<file path="config.mk">
export PLATFORM = asap7
export DESIGN_NAME = pipe_hazard_unit
export DESIGN_NICKNAME = d
export VERILOG_FILES = /design/src/rtl/hazard_pkg.sv /design/src/rtl/pipe_hazard_unit_fwd_select.sv /design/src/rtl/pipe_hazard_unit.sv
export SDC_FILE = /design/constraint.sdc
export NUM_CORES = 1
export LEC_CHECK = 0
export BUFFER_PORTS_ARGS = -buffer_cell BUFx2_ASAP7_75t_R
export CORE_ASPECT_RATIO = 0.7
export CORE_MARGIN = 2
export CORE_UTILIZATION = 40
export CORNER = TC
export DETAILED_ROUTE_END_ITERATION = 10
export PLACE_DENSITY_LB_ADDON = 0.15
export SLEW_MARGIN = 20
export SYNTH_ARGS = -nofsm -noshare
export SYNTH_HDL_FRONTEND = slang
export SYNTH_HIERARCHICAL = 1
export SYNTH_MINIMUM_KEEP_SIZE = 0
export SYNTH_SLANG_ARGS = --single-unit
</file>
<file path="constraint.sdc">
# times in ps, capacitances in fF
create_clock -name clock -period 330 [get_ports clock]
set_input_delay 33 -clock clock [delete_from_list [all_inputs] [get_ports clock]]
set_output_delay 33 -clock clock [all_outputs]
set_load 3 [all_outputs]
</file>
<file path="src/rtl/hazard_pkg.sv">
// Shared types and helpers for the forwarding / load-use hazard unit.
// Slot record, register-address width helper and saturating increment.
package hazard_pkg;

    localparam int MAX_RA_W = 8;

    typedef struct packed {
        logic                valid;
        logic                wen;
        logic                is_load;
        logic [MAX_RA_W-1:0] dst;
    } slot_t;

    function automatic int ra_w(input int nregs);
        return (nregs > 2) ? $clog2(nregs) : 1;
    endfunction

    function automatic logic [63:0] sat_inc(
        input logic [63:0] value,
        input int          width
    );
        logic [63:0] top;
        top = (width >= 64) ? '1 : ((64'd1 << width) - 64'd1);
        return (value >= top) ? top : value + 64'd1;
    endfunction

endpackage

</file>
<file path="src/rtl/pipe_hazard_unit_fwd_select.sv">
// Priority producer search for one source operand: youngest eligible
// slot wins; a load still short of its data slot raises pending.
module fwd_select
    import hazard_pkg::*;
#(
    parameter int DATA_W   = 8,
    parameter int DEPTH    = 3,
    parameter int LOAD_LAT = 1,
    parameter int RA_W     = 2
) (
    input  slot_t [DEPTH-1:0]        slots,
    input  logic  [DEPTH-1:0]        flush_mask,
    input  logic  [RA_W-1:0]         src,
    input  logic                     used,
    input  logic  [DEPTH*DATA_W-1:0] stage_data,
    input  logic  [DATA_W-1:0]       rf_data,
    output logic  [DATA_W-1:0]       opnd,
    output logic                     hit,
    output logic                     pending
);

    logic found;
    logic ready;
    int   sel;

    // Scan oldest to youngest so the youngest match overwrites.
    always_comb begin
        found = 1'b0;
        ready = 1'b0;
        sel   = 0;
        for (int i = DEPTH - 1; i >= 0; i--) begin
            if (slots[i].valid && slots[i].wen && used &&
                !flush_mask[i] &&
                slots[i].dst == MAX_RA_W'(src)) begin
                found = 1'b1;
                ready = !slots[i].is_load || (i >= LOAD_LAT);
                sel   = i;
            end
        end
        hit     = found & ready;
        pending = found & ~ready;
        opnd    = hit ? stage_data[sel*DATA_W +: DATA_W] : rf_data;
    end

endmodule

</file>
<file path="src/rtl/pipe_hazard_unit.sv">
// Operand forwarding and load-use stall unit with a shift scoreboard.
// Optional statistics counters: define HAZARD_STATS_EN.
module pipe_hazard_unit
    import hazard_pkg::*;
#(
    parameter  int DATA_W   = 8,
    parameter  int NREGS    = 4,
    parameter  int DEPTH    = 3,
    parameter  int LOAD_LAT = 1,
    parameter  int CNT_W    = 16,
    localparam int RA_W     = ra_w(NREGS)
) (
    input  logic                     clock,
    input  logic                     reset,
    input  logic                     issue_valid,
    input  logic                     issue_wen,
    input  logic                     issue_is_load,
    input  logic [RA_W-1:0]          issue_dst,
    input  logic [RA_W-1:0]          src1,
    input  logic [RA_W-1:0]          src2,
    input  logic                     src1_used,
    input  logic                     src2_used,
    input  logic                     issue_kill,
    input  logic [DEPTH-1:0]         flush_mask,
    input  logic [DEPTH*DATA_W-1:0]  stage_data,
    input  logic [DATA_W-1:0]        rf_data1,
    input  logic [DATA_W-1:0]        rf_data2,
    output logic                     issue_ready,
    output logic                     stall,
    output logic [DATA_W-1:0]        opnd1,
    output logic [DATA_W-1:0]        opnd2,
    output logic                     fwd1_hit,
    output logic                     fwd2_hit,
    output logic                     commit_valid,
    output logic [RA_W-1:0]          commit_dst,
    output logic [DEPTH-1:0]         slot_valid,
    output logic [CNT_W-1:0]         stall_count,
    output logic [CNT_W-1:0]         bubble_count
);

    slot_t [DEPTH-1:0] slots;
    slot_t             in_slot;
    logic              pend1;
    logic              pend2;
    logic              take;

    fwd_select #(
        .DATA_W  (DATA_W),
        .DEPTH   (DEPTH),
        .LOAD_LAT(LOAD_LAT),
        .RA_W    (RA_W)
    ) u_fwd1 (
        .slots     (slots),
        .flush_mask(flush_mask),
        .src       (src1),
        .used      (src1_used),
        .stage_data(stage_data),
        .rf_data   (rf_data1),
        .opnd      (opnd1),
        .hit       (fwd1_hit),
        .pending   (pend1)
    );

    fwd_select #(
        .DATA_W  (DATA_W),
        .DEPTH   (DEPTH),
        .LOAD_LAT(LOAD_LAT),
        .RA_W    (RA_W)
    ) u_fwd2 (
        .slots     (slots),
        .flush_mask(flush_mask),
        .src       (src2),
        .used      (src2_used),
        .stage_data(stage_data),
        .rf_data   (rf_data2),
        .opnd      (opnd2),
        .hit       (fwd2_hit),
        .pending   (pend2)
    );

    // Kill takes priority: a killed issue never holds decode.
    assign stall       = issue_valid & ~issue_kill & (pend1 | pend2);
    assign issue_ready = ~stall;
    assign take        = issue_valid & ~stall & ~issue_kill;

    always_comb begin
        in_slot = '0;
        if (take) begin
            in_slot.valid   = 1'b1;
            in_slot.wen     = issue_wen;
            in_slot.is_load = issue_is_load;
            in_slot.dst     = MAX_RA_W'(issue_dst);
        end
    end

    always_ff @(posedge clock or posedge reset) begin
        if (reset) begin
            slots        <= '0;
            commit_valid <= 1'b0;
            commit_dst   <= '0;
        end else begin
            commit_valid <= slots[DEPTH-1].valid & slots[DEPTH-1].wen &
                            ~flush_mask[DEPTH-1];
            commit_dst   <= slots[DEPTH-1].dst[RA_W-1:0];
            for (int i = DEPTH - 1; i >= 1; i--) begin
                slots[i] <= flush_mask[i-1] ? '0 : slots[i-1];
            end
            slots[0] <= in_slot;
        end
    end

    always_comb begin
        slot_valid = '0;
        for (int i = 0; i < DEPTH; i++) begin
            slot_valid[i] = slots[i].valid;
        end
    end

`ifdef HAZARD_STATS_EN
    logic [CNT_W-1:0] stall_q;
    logic [CNT_W-1:0] bubble_q;

    always_ff @(posedge clock or posedge reset) begin
        if (reset) begin
            stall_q  <= '0;
            bubble_q <= '0;
        end else begin
            if (stall) begin
                stall_q <= CNT_W'(sat_inc(64'(stall_q), CNT_W));
            end
            if (!take) begin
                bubble_q <= CNT_W'(sat_inc(64'(bubble_q), CNT_W));
            end
        end
    end

    assign stall_count  = stall_q;
    assign bubble_count = bubble_q;
`else
    assign stall_count  = '0;
    assign bubble_count = '0;
`endif

endmodule

</file>
Word level (Yosys, flattened, before mapping) --
Cells that the tools add are included.
Storage, ports and cells: output and inout port bits 58, logic and storage cells 81, register bits after elaboration 35, input bits 57
Operators by class: reduce and logical (&&, ||, !) cells 25, bitwise gates (word level) 16, muxes and demuxes 19, shift-type cells 2, eq/ne operators 6
Operators with widths (number):
- == test 8 x 2 -> 1 bit | 6
- variable part select 24 x 6 -> 8 bit | 2
- 2-to-1 mux 11 bit | 3
- logical AND 1 bit | 21
- 2-to-1 mux 8 bit | 2
- 2-to-1 mux 2 bit | 6
- AND 1 bit | 10
- 2-to-1 mux 1 bit | 8
- NOT 1 bit | 5
- zero test 1 bit | 4
- bitwise OR 1 bit | 1

Longest topological paths before layout --
Gate-level depths: netlist of the first run.
word-level depth 15, depth in mapped cells 8, gate-level depth less buffers 7

Cells and area by module --
Netlist of the first run, hierarchy kept.
By module, submodules not included:
- fwd_select | area each 8.529 µm², cells each 67, seq. area each 0.000 µm², instances 2
- pipe_hazard_unit | area each 12.451 µm², cells each 98, seq. area each 6.823 µm², instances 1

Least setup slack after synthesis of the first run --
Ideal clock, no wire load.
kind flip-flop to output port, start point reg slots[1] (netlist name), end point out opnd1[0], slack 7.4 ps, stages on the path, launching flop included 8, data arrival time 289.6 ps, cell sequence DFFASRHQNx1 > INVx1 > XOR2x1 > OR5x1 > OR3x1 > OA21x2 > OR2x2 > AO31x2
On the way: cells in the longest elaborated chain, start to end 5, elaborated cells between the ends (all ways) 8, classes of those cells 1 x eq/ne; 1 x shift; 4 x mux; 1 x bitwise; 1 x reduce/logical
RTL lines:
- == test 8 x 2 -> 1 bit * | RTL line pipe_hazard_unit_fwd_select.sv:34 | slots[i].dst == MAX_RA_W'(src)) begin
- logical AND 1 bit * | RTL line pipe_hazard_unit_fwd_select.sv:33 | !flush_mask[i] &&
- 2-to-1 mux 2 bit / 2-to-1 mux 1 bit (equally long branches) | RTL line pipe_hazard_unit_fwd_select.sv:32 | if (slots[i].valid && slots[i].wen && used &&
- variable part select 24 x 6 -> 8 bit / AND 1 bit (equally long branches) | RTL line pipe_hazard_unit_fwd_select.sv:42, pipe_hazard_unit_fwd_select.sv:40
- 2-to-1 mux 8 bit * | RTL line pipe_hazard_unit_fwd_select.sv:42 | opnd = hit ? stage_data[sel*DATA_W +: DATA_W] : rf_data;
- to (decl) | RTL line pipe_hazard_unit.sv:30 | output logic [DATA_W-1:0] opnd1,
Mark *: on every way between the ends. The rest lies on a longest branch, timed or not.

Worst setup path after layout of the first run --
start point reg slots[1] (netlist name), end point out opnd1[3]
On the way: cells in the longest elaborated chain, start to end 5, elaborated cells between the ends (all ways) 8, classes of those cells 1 x eq/ne; 1 x shift; 4 x mux; 1 x bitwise; 1 x reduce/logical
RTL lines (RTL line):
- == test 8 x 2 -> 1 bit * | pipe_hazard_unit_fwd_select.sv:34
- logical AND 1 bit * | pipe_hazard_unit_fwd_select.sv:33
- 2-to-1 mux 2 bit / 2-to-1 mux 1 bit (equally long branches) | pipe_hazard_unit_fwd_select.sv:32
- variable part select 24 x 6 -> 8 bit / AND 1 bit (equally long branches) | pipe_hazard_unit_fwd_select.sv:42, pipe_hazard_unit_fwd_select.sv:40
- 2-to-1 mux 8 bit * | pipe_hazard_unit_fwd_select.sv:42
Marks and branches as above.

==> flow_summary.toml, run 1 <==
[status]
outcome = "finished, violations left"
failed_checks = "setup timing"

[floorplan]
rows = 25
die_y_um = 11.1
dieArea_um2 = 156
core_um2 = 67.4
chipWidth_um = 14.1
io_pins = 115
start_util_pct = 42.2

[yosys]
yosysWarnings = 34
synthCells = 226
syn_avg_cell_area_um2 = 0.126
synth_area_um2 = 28.5

[cts]
numCtsBuffers = 3
cts.clk_slew.worst_paths_ps = 30
clock_latency_ps = 44
h-tree-depth = 1
clock_sinks = 16
cts_tree = "built"
root_buffer = "BUFx2"
cts_buffer_depth = 2

[route]
drtPass1Iterations = 2
dr.first_iter.drc_count = 40
wl_m2_um = 313
wl_m4_um = 110
ant_nets = 0
wire_per_inst_um = 1.97
vias = 2440
drt-total-wl_um = 840
viasPerCell = 5.71
drc_errors = 0
route.m3.wl_um = 342

[worst_setup_path]
max_stage_delay_ps = 67
path_class = "flop to output port"
worst-path-max-fanout = 8
required_ps = 297
endpoint_kind = "output port"
critPathArrivalTime_ps = 362
cp-start-kind = "flop"
path_cells = "INVx2, XOR2x1, OR5x1, OR3x1, OA21x2, OR2x2, AO31x2, BUFx6f"
crit_path_top_delay_cell = "DFFASRHQNx1"

[timing]
post-route-period-util_pct = 120
drv_slew = 0
fin_crit_ps = 395
worstMarginPinSlew_ps = 136
fin_skew_ps = 2.54
worst_slack_ps = -64.5
rsz0062_at_grt = "true"
setup_viol = 20
setup_tns_ps = -1173
slew_headroom_pct = 57.5
hold_viol_final = 0
max_freq_mhz = 2530

[worst_hold_path]
hold_path_class = "input port to flop"

[finish]
layout-drive-gt1-share_pct = 56.8
finalInstanceArea_um2 = 41.1
final_cell_count_no_fill = 427
layout.nets = 435
n_antenna_cell = 0
areaGrowthSynthToFinish_pct = 44.4
fillerInstances = 393

[grt]
grt_overflow_total = 0
grt_start_max_net_pins = 17
grt_pass1_wl_mm = 1.25
grt_usage_pct = 6.28
grt_pass1_vias = 2308

[placement]
portBuffers = 82
dpl.hpwl_um = 703
place_ws_ps = -24.7
dp.cells = 412
routabilityCongestion = 0.572
place_area_um2 = 37.6

[flow_run]
max_cap_viol_count = 0

[power]
vdd_drop_max_mv = 1.21
p_leak_nw = 33.0
powerDensity_nw_per_um2 = 3410
[layout by cell type, fill, tap and decap left out]
master       instances
TIEHIx1             16
OR4x2                2
AND4x2               4
OA22x2              16
TIELOx1             68
AND2x4               4
AND3x1               1
OR5x1               10
DFFASRHQNx1         16
OR2x2               20
BUFx3               15
NOR2x1               9
BUFx8                1
OR5x2                2
NOR3x1               5
OA211x2              1
XOR2x1               2
NOR2x2               2
BUFx2               69
BUFx6f              20
OR3x1                6
INVx2                6
AO31x2              16
OA21x2              20
INVx1               24
NAND2x2              2
XOR2x2              10
NOR3x2               4
NAND2x1              6
[metrics by stage]
| stage | utilization [%] | hold WS (ps) | power (mW) |
|---|---|---|---|
| global placement | 55.8 | 55.0 | 0.0956 |
| global route | 61.0 | 1.64 | 0.146 |
| finish | 61.0 | 2.12 | 0.140 |
| CTS | 59.6 | 0.255 | 0.139 |
| detailed placement | 55.8 | 54.9 | 0.0958 |
| floorplan | - | 34.6 | 0.0812 |
[final cells by class]
cell class / count / area, um^2 / area share (%)
multi-input combinational: 142 / 19.1 / 46.5
timing repair buffer: 101 / 9.04 / 22.0
sequential: 16 / 6.07 / 14.7
tie: 84 / 3.67 / 8.93
tap: 50 / 1.46 / 3.54
inverter: 30 / 1.40 / 3.40
clock buffer: 4 / 0.394 / 0.957
[routing by layer]
| layer | share of wire (%) | GRT usage, % | up-vias |
|---|---|---|---|
| M6 | 0 | 0 | 0 |
| M1 | - | - | 969 |
| M2 | 37 | 13.1 | 1214 |
| M3 | 41 | 11.1 | 189 |
| M5 | 8.7 | 2.82 | 0 |
| M7 | 0 | 0 | - |
| M4 | 13 | 3.90 | 68 |
[worst max-delay path, delay by kind of cell (launching register included)]
| kind | cells | cell delay, ps |
|---|---|---|
| XOR/XNOR | 1 | 26 |
| flip-flops | 1 | 67 |
| buffers and inverters | 2 | 34 |
| AO/OA/AOI/OAI | 2 | 54 |
| AND/OR/NAND/NOR | 3 | 133 |
[state kept, by name (all words and copies together), names as in the netlist]
signal / flops
slots: 10
slot_valid: 3
commit_dst: 2
commit_valid: 1
[power by group]
group	internal [mW]	total, mW	switching [mW]
clock	0.0195	0.0383	0.0188
sequential	0.0356	0.0366	0.000982
combinational	0.0322	0.0653	0.0331
[final timing paths]
kind | end | depth (start not counted) | slack [ps] | start
setup / recovery | opnd1[3] | 8 | -65 | slots[1]
hold / removal | slots[31] | 2 | 2 | flush_mask[1]
setup reg to reg | slots[1] | 8 | 28 | slots[1]
hold reg to reg | commit_dst[1] | 1 | 52 | slots[23]
max in group asynchronous | slot_valid[1] | 2 | 288 | reset
min in group asynchronous | slots[20] | 2 | 16 | reset
[repair_timing]
action / 4_1_cts / 5_1_grt
cloned: 2 / 1
gates resized for setup: 43 / 7
pin swaps: 28 / 14
hold buffers: 0 / 4
setup endpoints to repair: 20 / 20
setup buffers: 2 / 2
hold endpoints to repair: 0 / 4
No activity file was read; power rests on OpenSTA's default activity.
==> run 2, diff against run 1 <==
--- a/config.mk
+++ b/config.mk
@@ -11,6 +11,7 @@
 export CORE_UTILIZATION = 40
 export CORNER = TC
 export DETAILED_ROUTE_END_ITERATION = 10
+export MAX_ROUTING_LAYER = M5
 export PLACE_DENSITY_LB_ADDON = 0.15
 export SLEW_MARGIN = 20
 export SYNTH_ARGS = -nofsm -noshare
==> run 2 against run 1 <==
Compared with the run above: the run still ends with setup timing unresolved; clock-buffer cell count did not move; first-iteration DRC count down 2.5%; sequential power about the same; sequential cell count unchanged; global-route usage up 1.6 points; worst setup slack got worse by 1.8 ps; die area stayed put; power decreased by 0.33%; combinational power decreased by 0.6%.
==> flow_summary.toml, run 2 (synthesized netlist as in run 1, its figures left out) <==
[route]
viasPerCell = 5.56
wl_m2_um = 324
wire_per_inst_um = 1.93
drt-total-wl_um = 817
drc_errors = 0
wl_m4_um = 91
route.m3.wl_um = 310
ant_nets = 0
drtPass1Iterations = 2
dr.first_iter.drc_count = 39
vias = 2358

[timing]
worstMarginPinSlew_ps = 136
slew_headroom_pct = 57.6
drv_slew = 0
rsz0062_at_grt = "true"
setup_viol = 20
worst_slack_ps = -66.3
holdWs_ps = 3.08
post-route-period-util_pct = 120
setup_tns_ps = -1191
hold_viol_final = 0
fin_crit_ps = 396
fin_skew_ps = 2.54
max_freq_mhz = 2520

[floorplan]
die_y_um = 11.1
io_pins = 115
dieArea_um2 = 156
rows = 25
chipWidth_um = 14.1
start_util_pct = 42.2
core_um2 = 67.4

[placement]
dpl.hpwl_um = 701
routabilityCongestion = 0.602
dp.cells = 412
portBuffers = 82
place_ws_ps = -23.9

[status]
failed_checks = "setup timing"
outcome = "finished, violations left"

[power]
p_sw_mw = 0.0525
clkPwrFrac_pct = 27.4
p_leak_nw = 32.6
p_seq_share_pct = 26.2
powerDensity_nw_per_um2 = 3420
power_mw = 0.140
combPwrFrac_pct = 46.4
vdd_drop_max_mv = 1.31
p_int_mw = 0.0872
p_sw_share_pct = 37.6

[finish]
regMostFlops = "slots"
fillerInstances = 363
layout-drive-gt1-share_pct = 56.4
layout.nets = 432
n_antenna_cell = 0
areaGrowthSynthToFinish_pct = 43.5
final_cell_count_no_fill = 424
mostFrequentLayoutCell = "BUFx2"
largest_reg_flops = 10
multi_input_area_um2 = 19.0
most-common-layout-cells = "69 x BUFx2, 68 x TIELOx1, 24 x INVx1, 21 x BUFx6f"
area.sequential_um2 = 6.07

[worst_setup_path]
path_class = "flop to output port"
cp-start-kind = "flop"
critPathArrivalTime_ps = 363
required_ps = 297
worst-path-max-fanout = 8
endpoint_kind = "output port"

[cts]
cts_buffer_depth = 2
root_buffer = "BUFx2"
h-tree-depth = 1
clock_sinks = 16
numCtsBuffers = 3
cts.clk_slew.worst_paths_ps = 30
cts_tree = "built"
clock_latency_ps = 44

[flow_run]
max_cap_viol_count = 0

[grt]
grt_pass1_wl_mm = 1.19
grt_usage_pct = 7.88
grt_overflow_total = 0
grt_start_max_net_pins = 17
grt_pass1_vias = 2309

[worst_hold_path]
hold_path_class = "input port to flop"
## run 2: stage by stage
stage	area, um^2	util, %
after global routing	40.9	60.6
after floorplan	32.1	-
after detailed placement	37.6	55.8
after global placement	37.6	55.8
after CTS	39.9	59.2
final	40.9	60.6
## run 2: repair_timing
| action | in CTS | in global routing |
|---|---|---|
| endpoints found under the hold margin | 0 | 4 |
| gates cloned | 0 | 2 |
| pin swaps | 25 | 12 |
| setup buffers | 2 | 0 |
| hold buffers | 0 | 4 |
| resized for setup | 42 | 8 |
| endpoints found under the setup margin | 20 | 20 |
## run 2: metal layers
layer	share of wire [%]	global-route usage (%)
M2	40	13.0
M3	38	9.70
M4	11	3.52
M5	11	4.00
M6	0	-
M7	0	-
## run 2: power groups by stage
stage	registers [mW]	clock network (mW)	logic, mW
floorplan	0.0376	0	0.0436
global placement	0.0376	0	0.0580
detailed placement	0.0377	0	0.0581
CTS	0.0365	0.0385	0.0634
global route	0.0366	0.0406	0.0682
finish	0.0366	0.0383	0.0649
## run 2: layout make-up
type	count	share of cell area [%]
sequential	16	14.8
inverter	30	3.42
tap	50	3.57
clock buffer	4	0.963
timing repair buffer	99	21.8
tie	84	8.99
multi-input combinational	141	46.4
## run 2: critical path: stages (launching register included)
cell and delay, ps:
DFFASRHQNx1 67, INVx2 16, XOR2x1 26, OR5x1 63
OR3x1 47, OA21x2 33, OR2x2 28, AO31x2 21
BUFx6f 18
## run 2: worst paths after layout
check / start / slack (ps) / cells after the start / end
worst max-delay path: slots[1] / -66 / 8 / opnd2[6]
worst min-delay path: flush_mask[1] / 3 / 2 / slot_valid[2]
worst max register to register: slots[1] / 31 / 8 / slots[1]
worst min register to register: slots[23] / 51 / 1 / commit_dst[1]
max in group asynchronous: reset / 287 / 2 / slots[8]
min in group asynchronous: reset / 16 / 2 / slots[12]
